**src/rtl/vend_pkg.sv**
```systemverilog
// Shared vending definitions: payout states, fault codes,
// coin values and the item-ordering helper.
package vend_pkg;

  typedef enum logic [3:0] {
    ST_IDLE,
    ST_CANDY_DRV,
    ST_CANDY_WAIT,
    ST_OBEG_DRV,
    ST_OBEG_WAIT,
    ST_BEG_DRV,
    ST_BEG_WAIT,
    ST_DONE,
    ST_FAULT
  } pay_state_t;

  localparam logic [1:0] FC_NONE  = 2'd0;
  localparam logic [1:0] FC_CANDY = 2'd1;
  localparam logic [1:0] FC_OBEG  = 2'd2;
  localparam logic [1:0] FC_BEG   = 2'd3;

  localparam int BEG_VALUE  = 1;
  localparam int OBEG_VALUE = 5;

  // First channel still owed, in candy/obeg/beg order.
  function automatic pay_state_t first_item(
    input logic candy,
    input logic obeg,
    input logic beg_nz
  );
    pay_state_t s;
    if (candy)
      s = ST_CANDY_DRV;
    else if (obeg)
      s = ST_OBEG_DRV;
    else if (beg_nz)
      s = ST_BEG_DRV;
    else
      s = ST_DONE;
    return s;
  endfunction

endpackage

```
**src/rtl/payout_sequencer_timer.sv**
```systemverilog
// Shared drive-pulse and ack-timeout counters used by
// every payout channel, one item at a time.
module actuator_timer #(
  parameter int PULSE_CYCLES   = 4,
  parameter int TIMEOUT_CYCLES = 1000
) (
  input  logic clk,
  input  logic reset,
  input  logic start,
  input  logic wait_run,
  output logic pulse_active,
  output logic expired
);

  localparam int PW = $clog2(PULSE_CYCLES + 1);
  localparam int TW = $clog2(TIMEOUT_CYCLES + 1);

  localparam logic [PW-1:0] P_LOAD =
    PW'(PULSE_CYCLES - 1);
  localparam logic [TW-1:0] T_LAST =
    TW'(TIMEOUT_CYCLES - 1);

  logic [PW-1:0] pulse_cnt;
  logic [TW-1:0] wait_cnt;

  // Pulse counter: loaded on start, runs down to zero;
  // the drive lasts while it counts plus its zero cycle.
  always_ff @(posedge clk or posedge reset) begin
    if (reset)
      pulse_cnt <= '0;
    else if (start)
      pulse_cnt <= P_LOAD;
    else if (pulse_cnt != '0)
      pulse_cnt <= pulse_cnt - 1'b1;
  end

  // Wait counter: held clear except while waiting for ack.
  always_ff @(posedge clk or posedge reset) begin
    if (reset)
      wait_cnt <= '0;
    else if (start || !wait_run)
      wait_cnt <= '0;
    else if (wait_cnt != T_LAST)
      wait_cnt <= wait_cnt + 1'b1;
  end

  assign pulse_active = (pulse_cnt != '0);
  assign expired      = wait_run && (wait_cnt == T_LAST);

endmodule

```
**src/rtl/payout_sequencer.sv**
```systemverilog
// Payout sequencer: drives candy, obeg and beg actuators
// one item at a time with ack wait, retry and fault.
module payout_sequencer
  import vend_pkg::*;
#(
  parameter int PULSE_CYCLES   = 4,
  parameter int TIMEOUT_CYCLES = 1000,
  parameter int MAX_RETRY      = 2,
  parameter int CNT_W          = 3
) (
  input  logic             clk,
  input  logic             reset,
  input  logic             req,
  input  logic             candy_req,
  input  logic [CNT_W-1:0] beg_n,
  input  logic             obeg_n,
  input  logic             candy_ack,
  input  logic             obeg_ack,
  input  logic             beg_ack,
  output logic             ready,
  output logic             candy_drv,
  output logic             obeg_drv,
  output logic             beg_drv,
  output logic             done,
  output logic             fault,
  output logic [1:0]       fault_code,
  output logic [CNT_W-1:0] paid_beg,
  output logic             paid_obeg
);

  localparam int RW =
    (MAX_RETRY < 1) ? 1 : $clog2(MAX_RETRY + 1);
  localparam logic [RW-1:0] R_MAX = RW'(MAX_RETRY);

  pay_state_t state;
  pay_state_t state_d;

  logic             rem_candy;
  logic             rem_obeg;
  logic [CNT_W-1:0] rem_beg;
  logic [RW-1:0]    retry;
  logic             ack_pend;

  logic       accept;
  logic       complete;
  logic       retry_inc;
  logic       fault_set;
  logic [1:0] code_d;

  logic in_candy;
  logic in_obeg;
  logic in_beg;
  logic in_drv;
  logic in_wait;
  logic cur_ack;
  logic got_ack;
  logic can_retry;
  logic timer_start;
  logic pulse_active;
  logic expired;

  assign in_candy = (state == ST_CANDY_DRV) ||
                    (state == ST_CANDY_WAIT);
  assign in_obeg  = (state == ST_OBEG_DRV) ||
                    (state == ST_OBEG_WAIT);
  assign in_beg   = (state == ST_BEG_DRV) ||
                    (state == ST_BEG_WAIT);
  assign in_drv   = (state == ST_CANDY_DRV) ||
                    (state == ST_OBEG_DRV) ||
                    (state == ST_BEG_DRV);
  assign in_wait  = (state == ST_CANDY_WAIT) ||
                    (state == ST_OBEG_WAIT) ||
                    (state == ST_BEG_WAIT);

  // Only the ack of the channel being served is heard.
  always_comb begin
    cur_ack = 1'b0;
    unique case (1'b1)
      in_candy: cur_ack = candy_ack;
      in_obeg:  cur_ack = obeg_ack;
      in_beg:   cur_ack = beg_ack;
      default:  cur_ack = 1'b0;
    endcase
  end

  assign got_ack   = cur_ack || ack_pend;
  assign can_retry = (retry < R_MAX);

  // Next state and per-cycle control strobes.
  always_comb begin
    state_d   = state;
    accept    = 1'b0;
    complete  = 1'b0;
    retry_inc = 1'b0;
    fault_set = 1'b0;
    code_d    = FC_NONE;
    unique case (state)
      ST_IDLE: begin
        if (req) begin
          accept  = 1'b1;
          state_d = first_item(candy_req, obeg_n,
                               beg_n != '0);
        end
      end
      ST_CANDY_DRV: begin
        if (!pulse_active)
          state_d = ST_CANDY_WAIT;
      end
      ST_OBEG_DRV: begin
        if (!pulse_active)
          state_d = ST_OBEG_WAIT;
      end
      ST_BEG_DRV: begin
        if (!pulse_active)
          state_d = ST_BEG_WAIT;
      end
      ST_CANDY_WAIT: begin
        if (got_ack) begin
          complete = 1'b1;
          state_d  = first_item(1'b0, rem_obeg,
                                rem_beg != '0);
        end else if (expired) begin
          if (can_retry) begin
            retry_inc = 1'b1;
            state_d   = ST_CANDY_DRV;
          end else begin
            fault_set = 1'b1;
            code_d    = FC_CANDY;
            state_d   = ST_FAULT;
          end
        end
      end
      ST_OBEG_WAIT: begin
        if (got_ack) begin
          complete = 1'b1;
          state_d  = first_item(1'b0, 1'b0,
                                rem_beg != '0);
        end else if (expired) begin
          if (can_retry) begin
            retry_inc = 1'b1;
            state_d   = ST_OBEG_DRV;
          end else begin
            fault_set = 1'b1;
            code_d    = FC_OBEG;
            state_d   = ST_FAULT;
          end
        end
      end
      ST_BEG_WAIT: begin
        if (got_ack) begin
          complete = 1'b1;
          if (rem_beg > CNT_W'(1))
            state_d = ST_BEG_DRV;
          else
            state_d = ST_DONE;
        end else if (expired) begin
          if (can_retry) begin
            retry_inc = 1'b1;
            state_d   = ST_BEG_DRV;
          end else begin
            fault_set = 1'b1;
            code_d    = FC_BEG;
            state_d   = ST_FAULT;
          end
        end
      end
      ST_DONE:  state_d = ST_IDLE;
      ST_FAULT: state_d = ST_IDLE;
      default:  state_d = ST_IDLE;
    endcase
  end

  // A drive pulse begins whenever a drive state is entered.
  assign timer_start =
    (state_d != state) &&
    ((state_d == ST_CANDY_DRV) ||
     (state_d == ST_OBEG_DRV) ||
     (state_d == ST_BEG_DRV));

  actuator_timer #(
    .PULSE_CYCLES   (PULSE_CYCLES),
    .TIMEOUT_CYCLES (TIMEOUT_CYCLES)
  ) u_timer (
    .clk          (clk),
    .reset        (reset),
    .start        (timer_start),
    .wait_run     (in_wait),
    .pulse_active (pulse_active),
    .expired      (expired)
  );

  // State register.
  always_ff @(posedge clk or posedge reset) begin
    if (reset)
      state <= ST_IDLE;
    else
      state <= state_d;
  end

  // Early ack seen mid-pulse, completed on the first wait cycle.
  always_ff @(posedge clk or posedge reset) begin
    if (reset)
      ack_pend <= 1'b0;
    else if (timer_start || complete)
      ack_pend <= 1'b0;
    else if (in_drv && cur_ack)
      ack_pend <= 1'b1;
  end

  // Remaining items, paid counts, retries and sticky fault.
  always_ff @(posedge clk or posedge reset) begin
    if (reset) begin
      rem_candy  <= 1'b0;
      rem_obeg   <= 1'b0;
      rem_beg    <= '0;
      retry      <= '0;
      paid_beg   <= '0;
      paid_obeg  <= 1'b0;
      fault      <= 1'b0;
      fault_code <= FC_NONE;
    end else begin
      if (accept) begin
        rem_candy  <= candy_req;
        rem_obeg   <= obeg_n;
        rem_beg    <= beg_n;
        retry      <= '0;
        paid_beg   <= '0;
        paid_obeg  <= 1'b0;
        fault      <= 1'b0;
        fault_code <= FC_NONE;
      end
      if (complete) begin
        retry <= '0;
        unique case (1'b1)
          in_candy: rem_candy <= 1'b0;
          in_obeg: begin
            rem_obeg  <= 1'b0;
            paid_obeg <= 1'b1;
          end
          in_beg: begin
            if (rem_beg != '0)
              rem_beg <= rem_beg - 1'b1;
            paid_beg <= paid_beg + 1'b1;
          end
          default: ;
        endcase
      end else if (retry_inc) begin
        retry <= retry + 1'b1;
      end
      if (fault_set) begin
        fault      <= 1'b1;
        fault_code <= code_d;
      end
    end
  end

  assign ready     = (state == ST_IDLE);
  assign done      = (state == ST_DONE);
  assign candy_drv = (state == ST_CANDY_DRV);
  assign obeg_drv  = (state == ST_OBEG_DRV);
  assign beg_drv   = (state == ST_BEG_DRV);

endmodule

```
**config.mk**
```make
export PLATFORM = ihp-sg13g2
export DESIGN_NAME = payout_sequencer
export DESIGN_NICKNAME = d
export VERILOG_FILES = /design/src/rtl/vend_pkg.sv /design/src/rtl/payout_sequencer_timer.sv /design/src/rtl/payout_sequencer.sv
export SDC_FILE = /design/constraint.sdc
export NUM_CORES = 1
export LEC_CHECK = 0
export ABC_CLOCK_PERIOD_IN_PS = 2600
export BUFFER_PORTS_ARGS = -buffer_cell sg13g2_buf_2
export CORE_ASPECT_RATIO = 0.75
export CORE_MARGIN = 24
export CORE_UTILIZATION = 60
export DETAILED_ROUTE_END_ITERATION = 12
export PLACE_DENSITY_LB_ADDON = 0.1
export SLEW_MARGIN = 10
export SYNTH_ARGS = -nofsm -noshare
export SYNTH_HDL_FRONTEND = slang
export SYNTH_SLANG_ARGS = --single-unit
export TNS_END_PERCENT = 1
```
**constraint.sdc**
```tcl
create_clock -name clk -period 2.6 [get_ports clk]
set_input_delay 0.26 -clock clk [delete_from_list [all_inputs] [get_ports clk]]
set_output_delay 0.26 -clock clk [all_outputs]
set_load 0.05 [all_outputs]
```
# == After elaboration in Yosys (flattened, before gate mapping) ==
# Cells that the tools add are included.
# word_totals
register_bits,31
in_bits,11
output_inout_bits,12
# classes
add_sub_neg,5
order_cmp,2
n_eq_ne,13
n_mux,68
n_reduce_logical,26
# op_table
op,n
2-to-1 mux 4 bit,13
2-to-1 mux 3 bit,12
one-hot mux 4 bit (7 select lines),1
2-to-1 mux 2 bit,13
2-to-1 mux 1 bit,25
"== test 4 x 3 -> 1 bit, second input constant",5
2-to-1 mux 10 bit,2
"== test 4 x 2 -> 1 bit, second input constant",3
logical OR 1 bit,12
nonzero test 3 bit,4
"adder 10 x 1 -> 10 bit, second input constant",1
"== test 10 bit, second input constant",1
"!= test 10 bit, second input constant",1
"== test 4 x 1 -> 1 bit, second input constant",2
nonzero test 2 bit,4
one-hot mux 2 bit (3 select lines),1
"subtractor 3 x 1 -> 3 bit, second input constant",2
zero test 4 bit,1
!= test 4 bit,1
"adder 3 x 1 -> 3 bit, second input constant",1
"> comparator 3 x 1 -> 1 bit, second input constant",1
logical AND 1 bit,3
one-hot mux 1 bit (3 select lines),1
OR reduction 3 bit,1
3 further kinds,3

# == Longest topological paths before layout ==
# Gate-level depths: netlist of run 1.
# depth
word_depth,13
depth_mapped,11
ltp_nobuf,8

# == Modules after synthesis ==
# A second synthesis of run 1 with hierarchy kept.
# unflattened
cells_unflattened,215
area_unflattened_um2,3352.9
# modules_own_cells
module,n_inst,cells_each,area_per_inst_um2,seq_area_each_um2
payout_sequencer,1,146,2180.8,881.8
actuator_timer,1,69,1172.1,636.9

# == Worst setup path after synthesis of run 1 ==
# OpenSTA, ideal clock, no wires.
# synth_path
kind,reg2reg
start,register state[1]
end,register u_timer.wait_cnt[0]
t_arrival_ns,1.822
t_required_ns,2.471
setup_slack_ns,0.649
stages_incl_launch_ff,11
n_path_buf,3
path_cell_list,dfrbpq_1 > buf_8 > nor4_2 > and2_1 > buf_4 > a21o_1 > a221oi_1 > or4_1 > a221oi_1 > buf_8 > nor3_2
# synth_rtl
item,line_no,source
start: declaration,payout_sequencer.sv:35,pay_state_t state;
start signal: assignment,payout_sequencer.sv:197,state <= state_d;
zero test 4 bit (*),n/a,
named net ready,payout_sequencer.sv:20,"output logic ready,"
one-hot mux 4 bit (7 select lines) (*),payout_sequencer.sv:97,unique case (state)
== test 4 x 1 -> 1 bit / == test 4 x 2 -> 1 bit (equally long branches),"payout_sequencer.sv:176, payout_sequencer.sv:177",
logical OR 1 bit,payout_sequencer.sv:176,((state_d == ST_CANDY_DRV) ||
logical OR 1 bit,payout_sequencer.sv:177,(state_d == ST_OBEG_DRV) ||
logical AND 1 bit (*),payout_sequencer.sv:175,(state_d != state) &&
logical OR 1 bit (*),payout_sequencer_timer.sv:41,else if (start || !wait_run)
2-to-1 mux 10 bit / nonzero test 2 bit (equally long branches),n/a,
end signal: assignment,payout_sequencer_timer.sv:44,wait_cnt <= wait_cnt + 1'b1;
end: declaration,payout_sequencer_timer.sv:24,logic [TW-1:0] wait_cnt;
# Mark *: on every way through the listed nets, which the timed path passes. The rest lies on a longest branch.
# A chain may end at the register's enable or synchronous reset.

# == Worst setup path after layout of run 1 ==
# layout_path
start,register state[1]
end,register u_timer.wait_cnt[6]
# layout_via
elab_chain_len,13
# layout_rtl
item,line_no,source
== test 4 x 2 -> 1 bit / == test 4 x 3 -> 1 bit (equally long branches),n/a,
logical OR 1 bit,payout_sequencer.sv:71,assign in_wait = (state == ST_CANDY_WAIT) ||
logical OR 1 bit,payout_sequencer.sv:72,(state == ST_OBEG_WAIT) ||
logical AND 1 bit,payout_sequencer_timer.sv:48,assign expired = wait_run && (wait_cnt == T_LAST);
2-to-1 mux 4 bit (on tied branches),"payout_sequencer.sv:156, payout_sequencer.sv:122, payout_sequencer.sv:138",
2-to-1 mux 4 bit (on tied branches),"payout_sequencer.sv:150, payout_sequencer.sv:118, payout_sequencer.sv:134",
one-hot mux 4 bit (7 select lines),payout_sequencer.sv:97,
== test 4 x 1 -> 1 bit / == test 4 x 2 -> 1 bit (equally long branches),"payout_sequencer.sv:176, payout_sequencer.sv:177",
logical OR 1 bit,payout_sequencer.sv:176,
logical OR 1 bit,payout_sequencer.sv:177,
logical AND 1 bit,payout_sequencer.sv:175,
logical OR 1 bit (*),payout_sequencer_timer.sv:41,
2-to-1 mux 10 bit / nonzero test 2 bit (equally long branches),n/a,
# Mark *: on every way between the ends. The rest lies on a longest branch, timed or not.

==> summary.txt, run 1 <==
Worst-path clk slew - 0.04 ns
number of max-fanout violations in the final report - 0
all-layer global routing usage - 0.06781
setup-violating endpoint count in the final report - 0
total power consumption of the routed design - 0.001929 W
setup TNS after final layout - 0 ns
Die Y-Extent - 114.1 um
transition time at the pin with the least slew margin - 0.6220 ns
Diodes inserted - 0
Hold/Removal Path Class - in2reg
maximum fanout count along the critical path - 8
final instance area - 3852 um^2
power per standard cell area - 500.8 nW/um^2
antenna violations before repair - 0
core footprint - 5313 um^2
tap cell instance count - 0
IR drop worst, VDD - 0.004442 V
Area contributors post-synth - dfrbpq_1 43%, o21ai_1 4.7%, nor3_2 4.2%
mean post-synth cell area - 15.80 um^2
Top Ports - 23
post-DR wirelength/cell - 27.43 um
starting density of the core - 0.6574
TritonCTS buffer count - 9
post-layout net count - 272
area share of the largest cell type after synthesis - 0.4348
share of the clock period used by the worst path - 0.8841
drt first pass iters - 4
IO Port Bufs - 22
final routed DRC violation total - 0
worst hold path depth - 3
number of standard cells in the layout, taps in and fillers out - 260
Worst setup EP type - register
max_slew headroom - 0.7519
launching element type of the critical path - register
Crit Path Category - reg2reg
worst setup skew after layout - 0.01045 ns
Yosys warnings - 1
data arrival time of the critical path - 2.39 ns
total global routing overflow - 0
unrepaired setup endpoints after global routing - no
capture instance of the worst register-to-register path - u_timer.wait_cnt[6]
initial detailed-routing violation count - 236
setup slack on the worst flop-to-flop path - 0.30 ns
part of the Yosys area used for sequential elements - 0.4348
highest clock rate - 435.0 MHz
maximum clock path buffer count - 2
cell row count - 16
synthesized area - 3493 um^2
area overhead of the layout relative to synthesis - 10.29%
startpoint of the most critical hold path - obeg_n
width of the die - 136.1 um
number of cells in the design after placement - 250
post-synthesis sequential element count - 31
dpl cell area - 3716 um^2
clock sink count - 31
run status - finished clean
synthesized netlist cell count - 221
pin count of the biggest net entering global routing - 9
HPWL after detailed placement - 5718 um
source-to-sink clock delay at the later pin of the worst-skew pair - 0.22 ns
vias per cell - 7.054
total of cells resized after clock tree synthesis - 0
clock tree from TritonCTS - built
area leader, netlist - dfrbpq_1
Root Driver - buf_4
area of the die - 15530 um^2
worst hold margin - 0.2437 ns
Worst Hold End - rem_obeg
nets in the synthesized netlist - 232
routability congestion estimate from global placement - 0.5809
primary flip-flop cell chosen by synthesis mapping - dfrbpq_1
final critical path time including I/O delays and setup - 2.299 ns
CTS Hold Bufs - 0
max-capacitance violation count - 0
worst reg-to-reg path cell count - 9
unique cell type count in the Yosys netlist - 32
leakage power figure - 114.4 nW
worst path required time - 2.69 ns
via count - 1834
count of buffers added by post-CTS timing repair for setup - 0
number of levels in the clock H-tree - 3
number of hold violations in the final report - 0
remaining antenna violation count after routing - 0
final count of pins violating max slew - 0
wire length of the first global-routing pass - 11670 um
number of global-route vias before repair - 1912
final routed wirelength across all metal layers - 7133 um
fraction of layout instances using a drive strength above 1 - 0.1846
worst flop-to-flop path startpoint - state[1]
-- cell usage after synthesis (3+ instances only) --
library cell / count
xnor2_1: 3
inv_1: 15
nor2_1: 15
or2_1: 8
nor3_1: 10
nor3_2: 9
nand3_1: 12
a221oi_1: 7
xor2_1: 4
a21oi_1: 9
nand4_1: 5
nor4_1: 3
nand2_1: 14
nor2_2: 3
buf_2: 3
a21o_1: 9
nand3b_1: 6
nor4_2: 3
o21ai_1: 18
and2_1: 6
nand2b_1: 9
dfrbpq_1: 31
mux2_1: 5
-- cells by family after synthesis --
| group | share of synthesized area |
|---|---|
| compound gates | 0.1382 |
| xor+xnor | 0.02909 |
| buf+inv | 0.05299 |
| flops | 0.4348 |
| mux | 0.02597 |
| simple gates | 0.3190 |
-- layout by cell type, fill, tap and decap left out, drive strengths merged --
cell	Yosys	routed
dfrbpq	31	31
nor4	6	6
nand2	14	14
and4	1	1
nand3	12	12
nand2b	9	9
nor2b	2	2
xnor2	3	3
a21oi	9	9
nor2	18	18
or3	1	1
nor3	19	19
and2	6	6
a21o	9	9
nand4	5	5
inv	15	16
xor2	4	4
mux2	5	5
a221oi	7	7
or2	8	8
and3	1	1
nand3b	6	6
buf	8	46
a22oi	2	2
o21ai	18	18
or4	2	2
-- final cells by class --
| type | count | area, um^2 |
|---|---|---|
| inverters | 15 | 81.65 |
| repair buffers | 37 | 326.6 |
| clock inverters | 1 | 5.443 |
| clock buffers | 9 | 130.6 |
| fillers | 235 | 1461 |
| multi-input cells | 167 | 1789 |
| flip-flops and latches | 31 | 1519 |
-- routing by layer --
layer / global-route usage / routed length [um] / up-vias / part of all wire
Metal4: 0.005158 / 492 / 4 / 0.069
Metal3: 0.1130 / 3269 / 87 / 0.46
Metal5: 0 / 29 / - / 0.0041
Metal2: 0.1590 / 3341 / 853 / 0.47
Metal1: - / - / 890 / -
-- power by group --
part / switching, W / internal (W)
registers: 0.0000664 / 0.000783
clock network: 0.000111 / 0.000127
logic: 0.000540 / 0.000302
total: 0.000717 / 0.00121
-- worst max-delay path, stage by stage (launching register included) --
cell and delay [ns]:
dfrbpq_1 0.23, buf_1 0.18, xnor2_1 0.18, o21ai_1 0.17, nand3b_1 0.19, a221oi_1 0.25
nand4_1 0.16, a221oi_1 0.53, buf_8 0.23, nor3_2 0.05
-- stage by stage --
step           setup WS [ns]  utilization
2_1_floorplan         0.6494            -
6_report              0.3014       0.7251
5_1_grt               0.1825       0.7251
3_5_place_dp          0.3946       0.6995
4_1_cts               0.3701       0.7251
3_3_place_gp          0.5310       0.6995
-- worst max path at each step --
stage                               end  slack, ns  startpoint
floorplan           u_timer.wait_cnt[0]       0.65    state[1]
global placement    u_timer.wait_cnt[1]       0.53    state[3]
detailed placement  u_timer.wait_cnt[5]       0.39    state[1]
CTS                 u_timer.wait_cnt[6]       0.37    state[1]
global route        u_timer.wait_cnt[1]       0.18    state[0]
finish              u_timer.wait_cnt[6]       0.30    state[1]
-- registers in the layout, indices dropped and copies added (netlist names) --
name / cells
rem_beg: 3
u_timer.wait_cnt: 10
ack_pend: 1
state: 4
fault: 1
rem_obeg: 1
retry: 2
fault_code: 2
paid_obeg: 1
paid_beg: 3
u_timer.pulse_cnt: 3
No activity file was read; power rests on OpenSTA's default activity.
==> run 2: changes to the inputs <==
--- a/config.mk
+++ b/config.mk
@@ -5,11 +5,11 @@
 export SDC_FILE = /design/constraint.sdc
 export NUM_CORES = 1
 export LEC_CHECK = 0
-export ABC_CLOCK_PERIOD_IN_PS = 2600
+export ABC_CLOCK_PERIOD_IN_PS = 2000
 export BUFFER_PORTS_ARGS = -buffer_cell sg13g2_buf_2
 export CORE_ASPECT_RATIO = 0.75
 export CORE_MARGIN = 24
-export CORE_UTILIZATION = 60
+export CORE_UTILIZATION = 53
 export DETAILED_ROUTE_END_ITERATION = 12
 export PLACE_DENSITY_LB_ADDON = 0.1
 export SLEW_MARGIN = 10
==> constraint.sdc (replaced) <==
create_clock -name clk -period 2 [get_ports clk]
set_input_delay 0.2 -clock clk [delete_from_list [all_inputs] [get_ports clk]]
set_output_delay 0.2 -clock clk [all_outputs]
set_load 0.05 [all_outputs]
==> run 2 against run 1 <==
  * Largest cell class unchanged
  * Die area grew 8.0%
  * Maximum frequency rose by 23%
  * Core utilization fell by 7.3 points
==> summary.txt, run 2 (same netlist as run 1, synthesis figures left out) <==
worst hold path depth - 3 (unchanged)
tap cell instance count - 0 (unchanged)
Comb pwr share - 0.437 (was 0.436)
delay-heaviest family, CP - simple AND/OR/NAND/NOR gates (was compound AO/OA/AOI/OAI gates)
HPWL after detailed placement - 5584 um (was 5718 um)
Routed Metal2 length - 3456 um (was 3341 um)
Worst-path clk slew - 0.04 ns (about the same)
starting density of the core - 0.5807 (was 0.6574)
data arrival time of the critical path - 1.97 ns (was 2.39 ns)
number of inserted filler cells in the final layout - 312 (was 235)
highest-delay cell along the critical path - dfrbpq_1 (was a221oi_1)
Die Y-Extent - 118.3 um (was 114.1 um)
max_slew headroom - 0.8477 (was 0.7519)
launching element type of the critical path - register (unchanged)
slowest cell delay on critical path - 0.27 ns (was 0.53 ns)
share of the clock period used by the worst path - 0.9352 (was 0.8841)
area of the die - 16770 um^2 (was 15530 um^2)
setup TNS after final layout - 0 ns (unchanged)
number of levels in the clock H-tree - 3 (unchanged)
Biggest register - u_timer.wait_cnt (unchanged)
core footprint - 6015 um^2 (was 5313 um^2)
worst setup skew after layout - 0.004117 ns (was 0.01045 ns)
clock sink count - 31 (unchanged)
final routed wirelength across all metal layers - 7238 um (was 7133 um)
multi-input combinational cell area - 1800 um^2 (was 1789 um^2)
worst path required time - 2.09 ns (was 2.69 ns)
drt first pass iters - 4 (unchanged)
final critical path time including I/O delays and setup - 1.870 ns (was 2.299 ns)
sequential cell area - 1520 um^2 (was 1519 um^2)
worst reg-to-reg path cell count - 10 (was 9)
clock tree from TritonCTS - built (unchanged)
antenna violations before repair - 0 (unchanged)
cell row count - 17 (was 16)
critical path buffer and inverter count - 3 (was 2)
area overhead of the layout relative to synthesis - 12.21% (was 10.29%)
cells along the critical path - buf_1, nand2b_1, nand2b_1, a21oi_1, a221oi_1, nand4_1, a221oi_1, buf_2, buf_2, nor3_1 (was buf_1, xnor2_1, o21ai_1, nand3b_1, a221oi_1, nand4_1, a221oi_1, buf_8, nor3_2)
IR drop worst, VDD - 0.005519 V (was 0.004442 V)
capture instance of the worst register-to-register path - u_timer.wait_cnt[1] (was u_timer.wait_cnt[6])
fraction of layout instances using a drive strength above 1 - 0.1978 (was 0.1846)
pin count of the biggest net entering global routing - 9 (unchanged)
setup-violating endpoint count in the final report - 0 (unchanged)
routability congestion estimate from global placement - 0.5633 (was 0.5809)
maximum fanout count along the critical path - 8 (unchanged)
share of total power in the clock network - 0.126 (was 0.123)
width of the die - 141.7 um (was 136.1 um)
all-layer global routing usage - 0.06164 (was 0.06781)
Reg power frac - 0.438 (was 0.440)
maximum clock path buffer count - 2 (unchanged)
unrepaired setup endpoints after global routing - no (unchanged)
most common library cell in the layout ignoring fill and taps - dfrbpq_1 (unchanged)
Metal4 wire length - 405 um (was 492 um)
post-layout net count - 280 (was 272)
highest clock rate - 534.7 MHz (was 435.0 MHz)
total global routing overflow - 0 (unchanged)
leakage power figure - 149.7 nW (was 114.4 nW)
leading registers by flop count - u_timer.wait_cnt x10, state x4 (unchanged)
number of global-route vias before repair - 1851 (was 1912)
post-DR wirelength/cell - 27.01 um (was 27.43 um)
final routed DRC violation total - 0 (unchanged)
worst flop-to-flop path startpoint - state[3] (was state[1])
Root Driver - buf_4 (unchanged)
IO Port Bufs - 22 (unchanged)
number of hold violations in the final report - 0 (unchanged)
Worst setup EP type - register (unchanged)
power per standard cell area - 641.2 nW/um^2 (was 500.8 nW/um^2)
wire length on Metal3 - 3370 um (was 3269 um)
final core utilization - 0.6516 (was 0.7251)
TritonCTS buffer count - 9 (unchanged)
transition time at the pin with the least slew margin - 0.3818 ns (was 0.6220 ns)
Crit Path Category - reg2reg (unchanged)
setup slack on the worst flop-to-flop path - 0.13 ns (was 0.30 ns)
via count - 1809 (was 1834)
highest routed layer - Metal5 (unchanged)
number of max-fanout violations in the final report - 0 (unchanged)
run status - finished clean (unchanged)
power dissipated by switching net loads - 0.0009355 W (was 0.0007169 W)
vias per cell - 6.750 (was 7.054)
startpoint of the most critical hold path - obeg_n (unchanged)
Diodes inserted - 0 (unchanged)
max-capacitance violation count - 0 (unchanged)
most frequent cells in the layout - 30 x dfrbpq_1, 26 x buf_2, 18 x o21ai_1, 18 x buf_1, 16 x inv_1 (was 31 x dfrbpq_1, 23 x buf_2, 18 x o21ai_1, 16 x inv_1, 15 x nor2_1)
Top Ports - 23 (unchanged)
wire length of the first global-routing pass - 11450 um (was 11670 um)
Net Sw Frac - 0.3723 (was 0.3716)
Pint - 0.001577 W (was 0.001212 W)
final count of pins violating max slew - 0 (unchanged)
Worst Hold End - rem_obeg (unchanged)
Hold/Removal Path Class - in2reg (unchanged)
initial detailed-routing violation count - 162 (was 236)
remaining antenna violation count after routing - 0 (unchanged)
number of flip-flops under the largest register name - 10 (unchanged)
CTS Hold Bufs - 0 (unchanged)
source-to-sink clock delay at the later pin of the worst-skew pair - 0.22 ns (about the same)
run 2: repair_timing:
| action | in CTS | in global routing |
|---|---|---|
| setup buffers | 0 | 3 |
| gates resized for setup | 0 | 5 |
| setup endpoints to repair | 0 | 7 |
run 2: power groups by stage:
stage	Combinational, W	Sequential, W	Clock (W)
floorplan	0.000812	0.00111	0
global placement	0.00101	0.00110	0
detailed placement	0.00104	0.00110	0
CTS	0.00105	0.00110	0.000322
global route	0.00118	0.00111	0.000348
finish	0.00110	0.00110	0.000316
run 2: final cells by class:
cell class                 instances  area share
clock inverter                     1    0.001389
inverter                          15     0.02083
clock buffer                       9     0.03333
multi-input combinational        167      0.4593
timing repair buffer              45     0.09722
sequential                        31      0.3880
run 2: worst reg2reg max path, stage delays in order, from the launching register on:
cell and delay [ns]:
dfrbpq_1 0.27, buf_1 0.16, nand2b_1 0.17, nand2b_1 0.14, a21oi_1 0.09, a221oi_1 0.21, nand4_1 0.15, a221oi_1 0.14
buf_2 0.17, buf_2 0.17, nor3_1 0.07
run 2: worst max-delay path by stage:
| stage | startpoint | to | slack (ns) | cells after the start |
|---|---|---|---|---|
| after floorplan | state[1] | u_timer.wait_cnt[0] | 0.05 | 10 |
| final | state[3] | u_timer.wait_cnt[1] | 0.13 | 10 |
| after global placement | state[1] | u_timer.wait_cnt[1] | 0.21 | 10 |
| after CTS | state[1] | u_timer.wait_cnt[1] | 0.09 | 10 |
| after detailed placement | state[1] | u_timer.wait_cnt[1] | 0.11 | 10 |
| after global routing | state[0] | u_timer.wait_cnt[1] | 0.02 | 9 |
run 2: per-stage QoR:
stage          hold WS (ns)  total power, W  worst slack, ns  cells  area, um^2
2_1_floorplan        0.2574        0.001922          0.04938    221        3493
4_1_cts              0.1562        0.002465          0.09348    265        3876
3_5_place_dp         0.2743        0.002143           0.1115    255        3739
3_3_place_gp         0.2744        0.002113           0.2134    255        3739
5_1_grt              0.1543        0.002640          0.01677    268        3919
6_report             0.1632        0.002513           0.1297    268        3919
run 2: routing by layer:
metal,track usage,vias up
Metal4,0,4
Metal2,0.1445,818
Metal3,0.1058,77
Metal5,0,-
Metal1,-,910
==> run 3: changes to the inputs <==
--- a/config.mk
+++ b/config.mk
@@ -11,7 +11,7 @@
 export CORE_MARGIN = 24
 export CORE_UTILIZATION = 53
 export DETAILED_ROUTE_END_ITERATION = 12
-export PLACE_DENSITY_LB_ADDON = 0.1
+export PLACE_DENSITY = 0.83
 export SLEW_MARGIN = 10
 export SYNTH_ARGS = -nofsm -noshare
 export SYNTH_HDL_FRONTEND = slang
==> run 3 against run 2 <==
  * Maximum frequency rose by 3.4%
  * Critical endpoint is now u_timer.wait_cnt[2]
  * Combinational power fell by 4%
  * Cell area shrank 0.69%
  * Non-clock buffer count is 1 lower
  * First-iteration DRC count shrank 19%
  * Final cell count decreased by 0.37%
==> summary.txt, run 3 (same netlist as run 1, synthesis figures left out) <==
Hold/Removal Path Class - in2reg (unchanged)
highest-delay cell along the critical path - a221oi_1 (was dfrbpq_1)
Top Ports - 23 (unchanged)
maximum clock path buffer count - 2 (unchanged)
IO Port Bufs - 22 (unchanged)
IR drop worst, VDD - 0.003310 V (was 0.005519 V)
Root Driver - buf_4 (unchanged)
cells along the critical path - buf_1, mux2_1, mux2_1, a221oi_1, o21ai_1, nor3_1, a221oi_1, buf_1, nor4_1 (was buf_1, nand2b_1, nand2b_1, a21oi_1, a221oi_1, nand4_1, a221oi_1, buf_2, buf_2, nor3_1)
area overhead of the layout relative to synthesis - 11.43% (was 12.21%)
final count of pins violating max slew - 0 (unchanged)
pin count of the biggest net entering global routing - 9 (unchanged)
post-layout net count - 279 (was 280)
Routed Metal2 length - 3241 um (was 3456 um)
number of global-route vias before repair - 1798 (was 1851)
max_slew headroom - 0.8632 (was 0.8477)
remaining antenna violation count after routing - 0 (unchanged)
total of cells resized after clock tree synthesis - 0 (unchanged)
dpl cell area - 3749 um^2 (was 3739 um^2)
launching element type of the critical path - register (unchanged)
vias per cell - 6.528 (was 6.750)
Worst setup EP type - register (unchanged)
run status - finished clean (unchanged)
routability congestion estimate from global placement - 0.5845 (was 0.5633)
width of the die - 141.7 um (unchanged)
leakage power figure - 149.9 nW (was 149.7 nW)
initial detailed-routing violation count - 131 (was 162)
wire length of the first global-routing pass - 10780 um (was 11450 um)
unrepaired setup endpoints after global routing - no (unchanged)
via count - 1743 (was 1809)
slowest cell delay on critical path - 0.30 ns (was 0.27 ns)
area of the die - 16770 um^2 (unchanged)
setup TNS after final layout - 0 ns (unchanged)
most common library cell in the layout ignoring fill and taps - dfrbpq_1 (unchanged)
clock tree from TritonCTS - built (unchanged)
worst setup skew after layout - 0.006885 ns (was 0.004117 ns)
number of max-fanout violations in the final report - 0 (unchanged)
final routed DRC violation total - 0 (unchanged)
transition time at the pin with the least slew margin - 0.3429 ns (was 0.3818 ns)
final critical path time including I/O delays and setup - 1.809 ns (was 1.870 ns)
Metal4 wire length - 271 um (was 405 um)
fraction of layout instances using a drive strength above 1 - 0.1760 (was 0.1978)
antenna violations before repair - 0 (unchanged)
most frequent cells in the layout - 31 x dfrbpq_1, 22 x buf_2, 21 x buf_1, 18 x o21ai_1, 16 x inv_1 (was 30 x dfrbpq_1, 26 x buf_2, 18 x o21ai_1, 18 x buf_1, 16 x inv_1)
data arrival time of the critical path - 1.88 ns (was 1.97 ns)
power per standard cell area - 636.7 nW/um^2 (was 641.2 nW/um^2)
clock sink count - 31 (unchanged)
highest clock rate - 552.9 MHz (was 534.7 MHz)
number of flip-flops under the largest register name - 10 (unchanged)
HPWL after detailed placement - 5493 um (was 5584 um)
core footprint - 6015 um^2 (unchanged)
setup-violating endpoint count in the final report - 0 (unchanged)
cell row count - 17 (unchanged)
wire length on Metal3 - 3222 um (was 3370 um)
post-DR wirelength/cell - 25.33 um (was 27.01 um)
worst path required time - 2.07 ns (was 2.09 ns)
Diodes inserted - 0 (unchanged)
share of the clock period used by the worst path - 0.9044 (was 0.9352)
Crit Path Category - reg2reg (unchanged)
all-layer global routing usage - 0.05760 (was 0.06164)
Worst-path clk slew - 0.04 ns (about the same)
CTS Hold Bufs - 0 (unchanged)
starting density of the core - 0.5807 (unchanged)
leading registers by flop count - u_timer.wait_cnt x10, state x4 (unchanged)
number of hold violations in the final report - 0 (unchanged)
maximum fanout count along the critical path - 7 (was 8)
total global routing overflow - 0 (unchanged)
Die Y-Extent - 118.3 um (unchanged)
drt first pass iters - 4 (unchanged)
count of buffers added by post-CTS timing repair for setup - 0 (unchanged)
number of levels in the clock H-tree - 3 (unchanged)
source-to-sink clock delay at the later pin of the worst-skew pair - 0.22 ns (about the same)
tap cell instance count - 0 (unchanged)
TritonCTS buffer count - 9 (unchanged)
max-capacitance violation count - 0 (unchanged)
final routed wirelength across all metal layers - 6764 um (was 7238 um)
Biggest register - u_timer.wait_cnt (unchanged)
final instance area - 3892 um^2 (was 3919 um^2)
-- run 3: per-stage QoR --
stage | total power (W) | utilization | worst slack [ns] | std cells | hold slack [ns]
after detailed placement | 0.002152 | 0.6232 | 0.1317 | 256 | 0.2717
after global placement | 0.002136 | 0.6232 | 0.1887 | 256 | 0.2769
after floorplan | 0.001922 | - | 0.04938 | 221 | 0.2574
final | 0.002478 | 0.6471 | 0.1912 | 267 | 0.1777
after global routing | 0.002609 | 0.6471 | 0.02607 | 267 | 0.1758
after CTS | 0.002460 | 0.6459 | 0.1135 | 266 | 0.1700
-- run 3: path summary, 6_finish.rpt --
check | start | cells after the start | endpoint | slack, ns
max | state[0] | 9 | u_timer.wait_cnt[2] | 0.19
min | obeg_n | 3 | rem_obeg | 0.18
max reg2reg | state[0] | 9 | u_timer.wait_cnt[2] | 0.19
min reg2reg | retry[0] | 1 | retry[0] | 0.29
max in group asynchronous | reset | 4 | ack_pend | 1.22
min in group asynchronous | reset | 2 | fault_code[1] | 0.33
-- run 3: layout make-up --
class / count / area [um^2]
Sequential cell: 31 / 1519
Clock buffer: 9 / 130.6
Inverter: 15 / 81.65
Timing Repair Buffer: 44 / 366.5
Fill cell: 313 / 2123
Clock inverter: 1 / 5.443
Multi-Input combinational cell: 167 / 1789
-- run 3: power by group --
| group | switching (W) | internal, W |
|---|---|---|
| Sequential | 0.0000883 | 0.00102 |
| Combinational | 0.000670 | 0.000390 |
| Clock | 0.000145 | 0.000166 |
| Total | 0.000904 | 0.00157 |
-- run 3: worst max-delay path: cells and delay by family, from the launching register on --
family          cells  cell delay [ns]
simple gates        2             0.28
buf+inv             2             0.27
flops               1             0.26
mux                 2             0.31
compound gates      3             0.52
-- run 3: layer usage --
layer,part of all wire,GRT usage
Metal2,0.48,0.1332
Metal3,0.48,0.1002
Metal4,0.040,0
Metal5,0.0043,0
